<file path="config.mk">
export PLATFORM = asap7
export DESIGN_NAME = mem_stage_ctrl
export DESIGN_NICKNAME = d
export VERILOG_FILES = /design/src/rtl/mem_stage_ctrl.sv
export SDC_FILE = /design/constraint.sdc
export NUM_CORES = 1
export LEC_CHECK = 0
export BUFFER_PORTS_ARGS = -buffer_cell BUFx4_ASAP7_75t_R
export CAP_MARGIN = 20
export CORE_UTILIZATION = 53
export CORNER = WC
export DETAILED_ROUTE_END_ITERATION = 8
export MAX_ROUTING_LAYER = M5
export PLACE_DENSITY_LB_ADDON = 0.15
export SYNTH_ARGS = -nofsm -noshare
export SYNTH_HDL_FRONTEND = slang
export SYNTH_SLANG_ARGS = --single-unit
</file>
<file path="constraint.sdc">
# times in ps, capacitances in fF
create_clock -name clk -period 550 [get_ports clk]
set_clock_uncertainty 20 [all_clocks]
set_input_delay 55 -clock clk [delete_from_list [all_inputs] [get_ports clk]]
set_output_delay 55 -clock clk [all_outputs]
set_load 0.5 [all_outputs]
</file>
<file path="src/rtl/mem_stage_ctrl.sv">
// M-stage memory controller: decodes load/store/write-back select, drives a req/ack data port
// through an IDLE/REQ/DONE wait-state FSM with timeout, and lane-aligns/extends data.
module mem_stage_ctrl #(
    parameter int ADDR_W   = 32,
    parameter int MAX_WAIT = 15,
    parameter int CNT_W    = 8
) (
    input  logic              clk,
    input  logic              reset,
    input  logic [31:0]       ir_m,
    input  logic              valid_m,
    input  logic [31:0]       addr_m,
    input  logic [31:0]       wd_m,
    output logic              mem_req,
    output logic              mem_we,
    output logic [3:0]        mem_be,
    output logic [ADDR_W-1:0] mem_addr,
    output logic [31:0]       mem_wdata,
    input  logic              mem_ack,
    input  logic [31:0]       mem_rdata,
    output logic [31:0]       rd_data,
    output logic [1:0]        wd_sel,
    output logic              stall_m,
    output logic              exc_adel,
    output logic              exc_ades,
    output logic              timeout
);

    localparam logic [1:0] SZ_B = 2'd0;
    localparam logic [1:0] SZ_H = 2'd1;
    localparam logic [1:0] SZ_W = 2'd2;
    localparam logic [CNT_W-1:0] LAST_CNT = CNT_W'(MAX_WAIT - 1);

    typedef enum logic [1:0] {IDLE, REQ, DONE} state_t;

    state_t           state;
    logic [CNT_W-1:0] cnt;
    logic             we_q;
    logic [1:0]       size_q;
    logic             sx_q;
    logic [1:0]       lane_q;

    logic [5:0]  op;
    logic [5:0]  funct;
    logic        is_load;
    logic        is_store;
    logic        sign_ext;
    logic [1:0]  size;
    logic        misaligned;
    logic        start;
    logic [3:0]  be_d;
    logic [31:0] wdata_d;
    logic        unused_ir;

    assign op        = ir_m[31:26];
    assign funct     = ir_m[5:0];
    assign unused_ir = ^ir_m[25:6];

    // Selects the addressed lane of the read word and extends it to 32 bits.
    function automatic logic [31:0] load_extend(input logic [1:0] sz, input logic sx,
                                                input logic [1:0] lane, input logic [31:0] word);
        logic [31:0] shifted;
        logic [15:0] half;
        logic [31:0] result;
        shifted = word >> {lane, 3'b000};
        half    = lane[1] ? word[31:16] : word[15:0];
        case (sz)
            SZ_B:    result = sx ? {{24{shifted[7]}}, shifted[7:0]} : {24'd0, shifted[7:0]};
            SZ_H:    result = sx ? {{16{half[15]}}, half} : {16'd0, half};
            default: result = word;
        endcase
        return result;
    endfunction

    always_comb begin
        is_load  = 1'b0;
        is_store = 1'b0;
        sign_ext = 1'b0;
        size     = SZ_W;
        wd_sel   = 2'd0;
        if (valid_m) begin
            case (op)
                6'h00: begin
                    case (funct)
                        6'h10, 6'h12: wd_sel = 2'd3;
                        6'h09:        wd_sel = 2'd2;
                        default:      wd_sel = 2'd0;
                    endcase
                end
                6'h03: wd_sel = 2'd2;
                6'h20: begin is_load = 1'b1; sign_ext = 1'b1; size = SZ_B; wd_sel = 2'd1; end
                6'h21: begin is_load = 1'b1; sign_ext = 1'b1; size = SZ_H; wd_sel = 2'd1; end
                6'h23: begin is_load = 1'b1; size = SZ_W; wd_sel = 2'd1; end
                6'h24: begin is_load = 1'b1; size = SZ_B; wd_sel = 2'd1; end
                6'h25: begin is_load = 1'b1; size = SZ_H; wd_sel = 2'd1; end
                6'h28: begin is_store = 1'b1; size = SZ_B; end
                6'h29: begin is_store = 1'b1; size = SZ_H; end
                6'h2B: begin is_store = 1'b1; size = SZ_W; end
                default: wd_sel = 2'd0;
            endcase
        end
    end

    assign misaligned = ((size == SZ_H) && addr_m[0]) ||
                        ((size == SZ_W) && (addr_m[1:0] != 2'b00));
    assign exc_adel   = is_load && misaligned;
    assign exc_ades   = is_store && misaligned;
    assign start      = (is_load || is_store) && !misaligned;

    always_comb begin
        case (size)
            SZ_B: begin
                be_d    = 4'b0001 << addr_m[1:0];
                wdata_d = {4{wd_m[7:0]}};
            end
            SZ_H: begin
                be_d    = addr_m[1] ? 4'b1100 : 4'b0011;
                wdata_d = {2{wd_m[15:0]}};
            end
            default: begin
                be_d    = 4'b1111;
                wdata_d = wd_m;
            end
        endcase
    end

    assign mem_req = (state == REQ);
    assign mem_we  = (state == REQ) && we_q;
    assign stall_m = (state == REQ) || ((state == IDLE) && start);
    assign timeout = (state == REQ) && !mem_ack && (cnt == LAST_CNT);

    always_ff @(posedge clk) begin
        if (reset) begin
            state     <= IDLE;
            cnt       <= '0;
            rd_data   <= '0;
            mem_addr  <= '0;
            mem_be    <= '0;
            mem_wdata <= '0;
            we_q      <= 1'b0;
            size_q    <= SZ_B;
            sx_q      <= 1'b0;
            lane_q    <= 2'b00;
        end else begin
            case (state)
                IDLE: begin
                    if (start) begin
                        state     <= REQ;
                        cnt       <= '0;
                        mem_addr  <= {addr_m[ADDR_W-1:2], 2'b00};
                        mem_be    <= be_d;
                        mem_wdata <= wdata_d;
                        we_q      <= is_store;
                        size_q    <= size;
                        sx_q      <= sign_ext;
                        lane_q    <= addr_m[1:0];
                    end
                end
                REQ: begin
                    // An ack in the final wait cycle still counts as a normal completion.
                    if (mem_ack) begin
                        rd_data <= load_extend(size_q, sx_q, lane_q, mem_rdata);
                        state   <= DONE;
                    end else if (cnt == LAST_CNT) begin
                        rd_data <= '0;
                        state   <= DONE;
                    end else begin
                        cnt <= cnt + CNT_W'(1);
                    end
                end
                DONE:    state <= IDLE;
                default: state <= IDLE;
            endcase
        end
    end

endmodule

</file>
---- After elaboration in Yosys (flattened, before gate mapping) ----
Index checks and enable logic that the tools add are counted.
operators by class
  $add $sub $neg .......................... 1
  eq/ne operators ......................... 21
  shift operators ......................... 2
  mux-type cells .......................... 28
  reduce and logical (&&, ||, !) cells .... 31
operator list
  kind                 count
  $mux 32              4
  $pmux 32 s2          2
  $eq 6x6->1 const B   8
  $shr 32x5->8         1
  $mux 8               3
  $mux 16              1
  $pmux 8 s2           1
  $eq 6x5->1 const B   2
  $pmux 2 s2           3
  $mux 2               5
  $logic_and 1x1->1    9
  $reduce_or 3->1      3
  $add 8x1->8 const B  1
  $eq 8x4->1 const B   1
  $pmux 4 s2           1
  $eq 2x1->1 const B   3
  $eq 6x2->1 const B   1
  $eq 6x4->1 const B   1
  $logic_not 2->1      3
  $logic_not 6->1      1
  $mux 1               6
  $ne 2x2->1 const B   3
  $pmux 2 s3           1
  $reduce_and 2->1     3
  10 further kinds     16
word-level totals
  flip-flop bits (word level) ............. 114
  bits of input ports ..................... 132
  output and inout bits ................... 108
  logic and storage cells ................. 93

---- Logic depth before layout (Yosys ltp) ----
Gate-level depths: netlist of run 1.
  word-level depth ........................ 11
  gate-level depth with buffers ........... 9
  mapped depth without buffers ............ 7

---- Worst setup path before layout of run 1 ----
No wires, ideal clock.
  path kind ............................... reg-to-reg
  start ................................... reg state[0]
  end ..................................... reg rd_data[10]
  arrival time ............................ 405.6 ps
  required time ........................... 501.9 ps
  setup slack ............................. 96.2 ps
  stages on the path, launching flop included .. 9
  buffers on the path ..................... 2
  path through ............................ DFFHQNx1 > INVx1 > NAND2x1 > INVx2 > OA21x2 > BUFx2 > BUFx2 > OAI22x1 > AND2x2
between the ends
  cells in the longest elaborated chain, start to end .. 2
ends and longest elaborated chain
  item                               RTL line  RTL
  start: declaration                 36        state_t state;
  start signal: assignment           134       state <= IDLE;
  start signal: assignment           148       state <= REQ;
  start signal: assignment           163       state <= DONE;
  $eq 2x1->1                         --
  via mem_req                        14        output logic mem_req,
  $reduce_and 2->1 (no source line)  --
  end signal: assignment             162       rd_data <= load_extend(size_q, sx_q, lane_q, mem_rdata);
  end: declaration                   21        output logic [31:0] rd_data,
The timed path passes the listed nets, and every way through them passes these cells.
A chain may end at the register's enable or synchronous reset.

---- Worst setup path in the final report of run 1 ----
  start ................................... in ir_m[28]
  end ..................................... out stall_m
between the ends
  cells in the longest elaborated chain, start to end .. 11
ends and longest elaborated chain
  item                                         RTL line  RTL
  start: declaration                           10        input logic [31:0] ir_m,
  $eq 6x6->1                                   82        case (op)
  $reduce_or 3->1 (no source line)             --
  $pmux 2 s2                                   82
  $mux 2                                       81        if (valid_m) begin
  $eq 2x1->1 or $eq 2x2->1 (tied branches)     104, 105
  $logic_and 1x1->1, on equally long branches  104, 105
  $logic_or 1x1->1                             104       assign misaligned = ((size == SZ_H) && addr_m[0]) ||
  $logic_not 1->1                              108       assign start = (is_load || is_store) && !misaligned;
  $logic_and 1x1->1 (*)                        108
  $logic_and 1x1->1 (*)                        129       assign stall_m = (state == REQ) || ((state == IDLE) && start);
  $logic_or 1x1->1 (*)                         129
  end: declaration                             23        output logic stall_m,
Every way passes the cells marked *; elsewhere a longest branch is shown, timed or not.

==> impl_metrics.tcl, run 1 <==
set metrics [dict create \
    status "finished clean" \
    start_util_pct 54.4 \
    yosys.area.top_type "DFFHQNx1" \
    startpoint_type "input port" \
    pwr-share-clk_pct 49.9 \
    grt_pass1_wl_mm 3.68 \
    fin_crit_ps 498 \
    tns_ps 0 \
    overflow 0 \
    grt_pass1_vias 7599 \
    setup_viol 0 \
    swShare_pct 20.3 \
    synth_seq_area_share_pct 34.2 \
    synth_warnings 1 \
    reg2reg_slack_ps 76 \
    syn-cell-area_um2 97.2 \
    cts_sinks 114 \
    dieArea_um2 242 \
    crit_arrival_ps 423 \
    rsz0062_at_grt "false" \
    holdPathStages 5 \
    drive_gt1_share_pct 50.0 \
    synthArstFlopShare_pct 0 \
    cts_tree "built" \
    clk_latency_ps 120 \
    max-vdd-ir-drop_v 0.00220 \
    final_nets 1153 \
    worst_slew_pin_slew_ps 252 \
    synth_common_cells "130 x INVx1, 114 x DFFHQNx1, 80 x AO21x1" \
    pwr-share-seq_pct 38.8 \
    portBuffers 217 \
    ys.flop_type "DFFHQNx1" \
    dp_hpwl_mm 1.72 \
    crit_required_ps 475 \
    netSwitchingPower_mw 0.104 \
    clk_pin_slew_ps 20 \
    synth_compound_gate_area_share_pct 28.4 \
    ys_ff_latch 114 \
    post_synth_xor_area_fraction_pct 0 \
    rows 49 \
    core_um2 179 \
    cp_max_fo 21 \
    ys_top_cells_by_area "DFFHQNx1 34%, OA211x2 8.6%, AO21x1 7.2%, BUFx6f 6.4%, INVx1 5.8%" \
    cts_max_level 4 \
    synthAdderAreaFrac_pct 0 \
    grt_usage_pct 15.0 \
    r2r_cells 7 \
    syn_to_final_growth_pct 26.5 \
    synth_comb_area_leader "compound AO/OA/AOI/OAI gates" \
    root_buffer "BUFx4" \
    p_per_area_nw_per_um2 4160 \
    internal_power_mw 0.406 \
    postCtsSetupBuffers 0 \
    drt-vias-per-instance 6.95 \
    hp-class "input port to flop" \
    synth.avg_cell_area_um2 0.120 \
    postRouteAntennaNets 0 \
    fin_util_pct 68.9 \
    yosys.cell_count.top_type "INVx1" \
    synthDistinctLibCells 38 \
    syn_inst 812 \
    maxSlewViolCount 0 \
    max_cap_violations 0 \
    drc 0 \
    vias 7850 \
    hold_viol_final 0 \
    dr.pass1.iters 4 \
    synth-simple-area-share_pct 18.8 \
    first_iter_violations 259 \
    combPwrFrac_pct 11.4 \
    diodes 0 \
    io_pins 240 \
    die_x_um 15.5 \
    worst-setup-path-type "input port to primary output" \
    die_height_um 15.5 \
    yosysTopAreaCellShare_pct 34.2 \
    p_leak_nw 1980 \
    cts_buffer_depth 2 \
    cts_made_buffers 17 \
    wire_per_inst_um 2.03 \
    max_slew_margin_pct 21.4 \
    grt_max_degree 42 \
    wirelength_mm 2.29 \
    cp-end-kind "primary output" \
    place_congestion 0.648 \
    max_freq_ghz 2.01 \
    min_period_over_period_pct 90.5 \
]
layout by cell type, fill, tap and decap left out, drive strengths merged:
master | synthesis | final
OR5 | 2 | 2
OR2 | 21 | 21
DFFHQN | 114 | 114
AOI21 | 31 | 31
AND5 | 1 | 1
NAND2 | 37 | 37
AND2 | 47 | 47
AO22 | 2 | 2
NOR3 | 3 | 3
AOI221 | 2 | 2
OAI21 | 3 | 3
OA21 | 16 | 16
OR4 | 4 | 4
AO211 | 1 | 1
AO222 | 5 | 5
OA31 | 1 | 1
OA222 | 8 | 8
AO221 | 6 | 6
TIELO | 1 | 2
AO21 | 80 | 80
OAI22 | 9 | 9
AOI211 | 4 | 4
OA211 | 72 | 72
INV | 132 | 135
AOI22 | 2 | 2
BUF | 120 | 336
AND3 | 19 | 19
OR3 | 52 | 52
NOR2 | 13 | 13
AND4 | 4 | 4
cell families after synthesis:
group	after synthesis
simple gates	203
compound gates	242
flops	114
other cells	1
buf+inv	252
power groups by stage:
stage / logic [mW] / registers [mW] / clock network, mW
3_5_place_dp: 0.0516 / 0.205 / 0
6_report: 0.0582 / 0.198 / 0.255
2_1_floorplan: 0.0300 / 0.204 / 0
3_3_place_gp: 0.0511 / 0.205 / 0
4_1_cts: 0.0575 / 0.198 / 0.257
5_1_grt: 0.0607 / 0.198 / 0.264
layout make-up:
class,instances,area (µm²)
repair buffers,309,29.1
flip-flops and latches,114,33.2
multi-input cells,445,45.9
clock inverters,3,0.248
tie cells,2,0.0875
well taps,98,2.86
clock buffers,27,5.80
fillers,916,55.6
inverters,132,5.82
worst paths after layout:
| kind | startpoint | endpoint |
|---|---|---|
| max | ir_m[28] | stall_m |
| min | mem_ack | cnt[0]$_SDFFE_PP0P_ |
| max reg2reg | lane_q[1]$_SDFFE_PP0P_ | rd_data[7]$_SDFFE_PP0P_ |
| min reg2reg | cnt[5]$_SDFFE_PP0P_ | cnt[5]$_SDFFE_PP0P_ |
flip-flops by register name, summed over array words and instances, names as in the netlist:
signal     flops
size_q         2
rd_data       32
cnt            8
mem_be         4
lane_q         2
we_q           1
mem_addr      30
state          2
mem_wdata     32
sx_q           1
critical path, stage by stage:
cell and delay (ps):
BUFx2 23, BUFx4 45, AO21x1 46, OR4x1 69
AOI221x1 33, BUFx3 65, OA21x2 49, BUFx4 34
layer usage:
metal,wire length [µm],track usage [%],vias to the layer above
M1,-,-,3095
M2,854,25.2,4106
M3,1080,22.5,515
M4,231,4.70,134
M5,126,4.27,0
M6,0,-,0
M7,0,-,-
per-stage QoR:
step / setup slack [ps] / instances / hold WS (ps) / cell area [µm²] / power [mW]
after floorplan: 96.2 / 813 / 56.7 / 97.3 / 0.234
after global placement: 29.0 / 1029 / 66.6 / 112 / 0.256
after detailed placement: 19.4 / 1029 / 66.7 / 112 / 0.256
after CTS: 54.2 / 1124 / 0.592 / 123 / 0.513
after global routing: 38.9 / 1130 / 1.04 / 123 / 0.523
final: 52.2 / 1130 / 4.84 / 123 / 0.512
repair_timing:
action / in CTS / in global routing
endpoints found under the setup margin: 0 / 0
endpoints found under the hold margin: 57 / 6
resized for setup: 0 / 0
hold buffers: 65 / 6
Power figures use the tool's default switching activity.
==> run 2: changes to the inputs <==
==> constraint.sdc (replaced) <==
# times in ps, capacitances in fF
create_clock -name clk -period 550 [get_ports clk]
set_clock_uncertainty 20 [all_clocks]
set_input_delay 27.5 -clock clk [delete_from_list [all_inputs] [get_ports clk]]
set_output_delay 27.5 -clock clk [all_outputs]
set_load 0.5 [all_outputs]
==> run 2 against run 1 <==
  * Count of clock-buffer cells in the layout decreased by 4
  * Sequential share of layout area down 1.9 points
  * Clock power about the same
  * Core utilization increased by 5.3 points
  * Die area did not move
  * Sequential power is essentially flat
  * Non-clock buffer count increased by 124
  * Setup slack lost 22 ps
  * Critical path type is now flop to flop
  * Critical endpoint is now rd_data[28]$_SDFFE_PP0P_
  * Largest cell class unchanged
==> impl_metrics.tcl, run 2 (synthesis gave the netlist of run 1 again) <==
set metrics [dict create \
    status "finished clean" \
    max_freq_ghz 1.92 \
    syn_to_final_growth_pct 36.3 \
    rows 49 \
    pwr-share-clk_pct 48.9 \
    drc 0 \
    fin_util_pct 74.2 \
    max_cap_violations 0 \
    maxSlewViolCount 0 \
    grt_pass1_vias 8381 \
    overflow 0 \
    wire_per_inst_um 2.01 \
    hp-class "input port to flop" \
    diodes 0 \
    largestRegisters "mem_wdata x32, rd_data x32, mem_addr x30" \
    dp_hpwl_mm 1.70 \
    final_cell_mix "218 x BUFx4, 211 x BUFx2, 129 x INVx1, 114 x DFFHQNx1, 80 x AO21x1" \
    cp_max_fo 20 \
    cts_made_buffers 17 \
    core_um2 179 \
    worst_slew_pin_slew_ps 226 \
    io_pins 240 \
    drive_gt1_share_pct 55.4 \
    swShare_pct 23.1 \
    max_slew_margin_pct 29.4 \
    cts_max_level 4 \
    startpoint_type "flop" \
    grt_max_degree 51 \
    dr.pass1.iters 4 \
    placed_area_um2 112 \
    drt-vias-per-instance 6.72 \
    postCtsSetupBuffers 0 \
    start_util_pct 54.4 \
    final_nets 1277 \
    fin_crit_ps 519 \
    root_buffer "BUFx4" \
    crit_required_ps 643 \
    pwr-share-seq_pct 37.9 \
    grt_usage_pct 16.7 \
    seqCellArea_um2 33.2 \
    vias 8437 \
    grt_pass1_wl_mm 4.06 \
    wirelength_mm 2.52 \
    place_congestion 0.643 \
    cp-end-kind "flop" \
    tns_ps 0 \
    die_x_um 15.5 \
    postRouteAntennaNets 0 \
    hold_viol_final 0 \
    internal_power_mw 0.400 \
    fin_area_um2 133 \
    combPwrFrac_pct 13.2 \
    multiInputGateArea_um2 45.9 \
    portBuffers 217 \
    clk_latency_ps 123 \
    rsz0062_at_grt "false" \
    cts_buffer_depth 2 \
    min_period_over_period_pct 94.5 \
    final_common_cell "BUFx4" \
    cts_sinks 114 \
    clk_pin_slew_ps 23 \
    p_per_area_nw_per_um2 3950 \
    setup_viol 0 \
    max-vdd-ir-drop_v 0.00249 \
    whs_ps 4.36 \
    dieArea_um2 242 \
    cts_tree "built" \
    first_iter_violations 251 \
    fillers 813 \
    crit_arrival_ps 612 \
    die_height_um 15.5 \
    worst-setup-path-type "flop to flop" \
    p_leak_nw 2120 \
    netSwitchingPower_mw 0.121 \
]
[run 2: area by class of cell]
cell class	instances	share of cell area, %
Tie cell	2	0.0660
Inverter	132	4.39
Tap cell	98	2.16
Clock inverter	9	1.00
Clock buffer	23	3.86
Multi-Input combinational cell	445	34.6
Sequential cell	114	25.1
Timing Repair Buffer	433	28.8
[run 2: per-layer routing]
| layer | global-route usage (%) | up-vias | part of all wire (%) | routed length (µm) |
|---|---|---|---|---|
| M1 | - | 3345 | - | - |
| M2 | 26.6 | 4313 | 34 | 857 |
| M3 | 26.2 | 623 | 49 | 1230 |
| M4 | 5.25 | 156 | 12 | 301 |
| M5 | 4.40 | 0 | 5.4 | 135 |
| M6 | - | 0 | 0 | 0 |
| M7 | - | - | 0 | 0 |
[run 2: final timing paths]
path,from,to,slack (ps),cells after the start
worst min register to register,cnt[5]$_SDFFE_PP0P_,cnt[5]$_SDFFE_PP0P_,78,1
worst max-delay path,cnt[4]$_SDFFE_PP0P_,rd_data[28]$_SDFFE_PP0P_,31,7
worst max register to register,cnt[4]$_SDFFE_PP0P_,rd_data[28]$_SDFFE_PP0P_,31,7
worst min-delay path,wd_m[17],mem_wdata[17]$_SDFFE_PP0P_,4,4
[run 2: power by group through the flow]
stage          clock network, mW  registers (mW)  logic, mW
6_report                   0.256           0.198     0.0692
3_3_place_gp                   0           0.205     0.0510
5_1_grt                    0.264           0.198     0.0719
4_1_cts                    0.257           0.198     0.0679
3_5_place_dp                   0           0.205     0.0515
2_1_floorplan                  0           0.204     0.0300
[run 2: per-stage QoR]
stage,power [mW],setup WS [ps],cells
5_1_grt,0.534,14.1,1256
2_1_floorplan,0.234,96.2,813
3_5_place_dp,0.256,47.9,1026
3_3_place_gp,0.256,56.5,1026
6_report,0.523,30.5,1256
4_1_cts,0.523,40.4,1252
[run 2: critical path, cell delays in order (launching register included)]
cell and delay (ps):
DFFHQNx1 103, AND4x1 56, AND4x1 63, OA21x2 104
BUFx6f 65, OR2x2 38, AOI21x1 15, BUFx2 37
[run 2: what timing repair did]
action,in CTS,in global routing
hold buffers,194,4
endpoints found under the hold margin,109,4
gates resized for setup,0,0
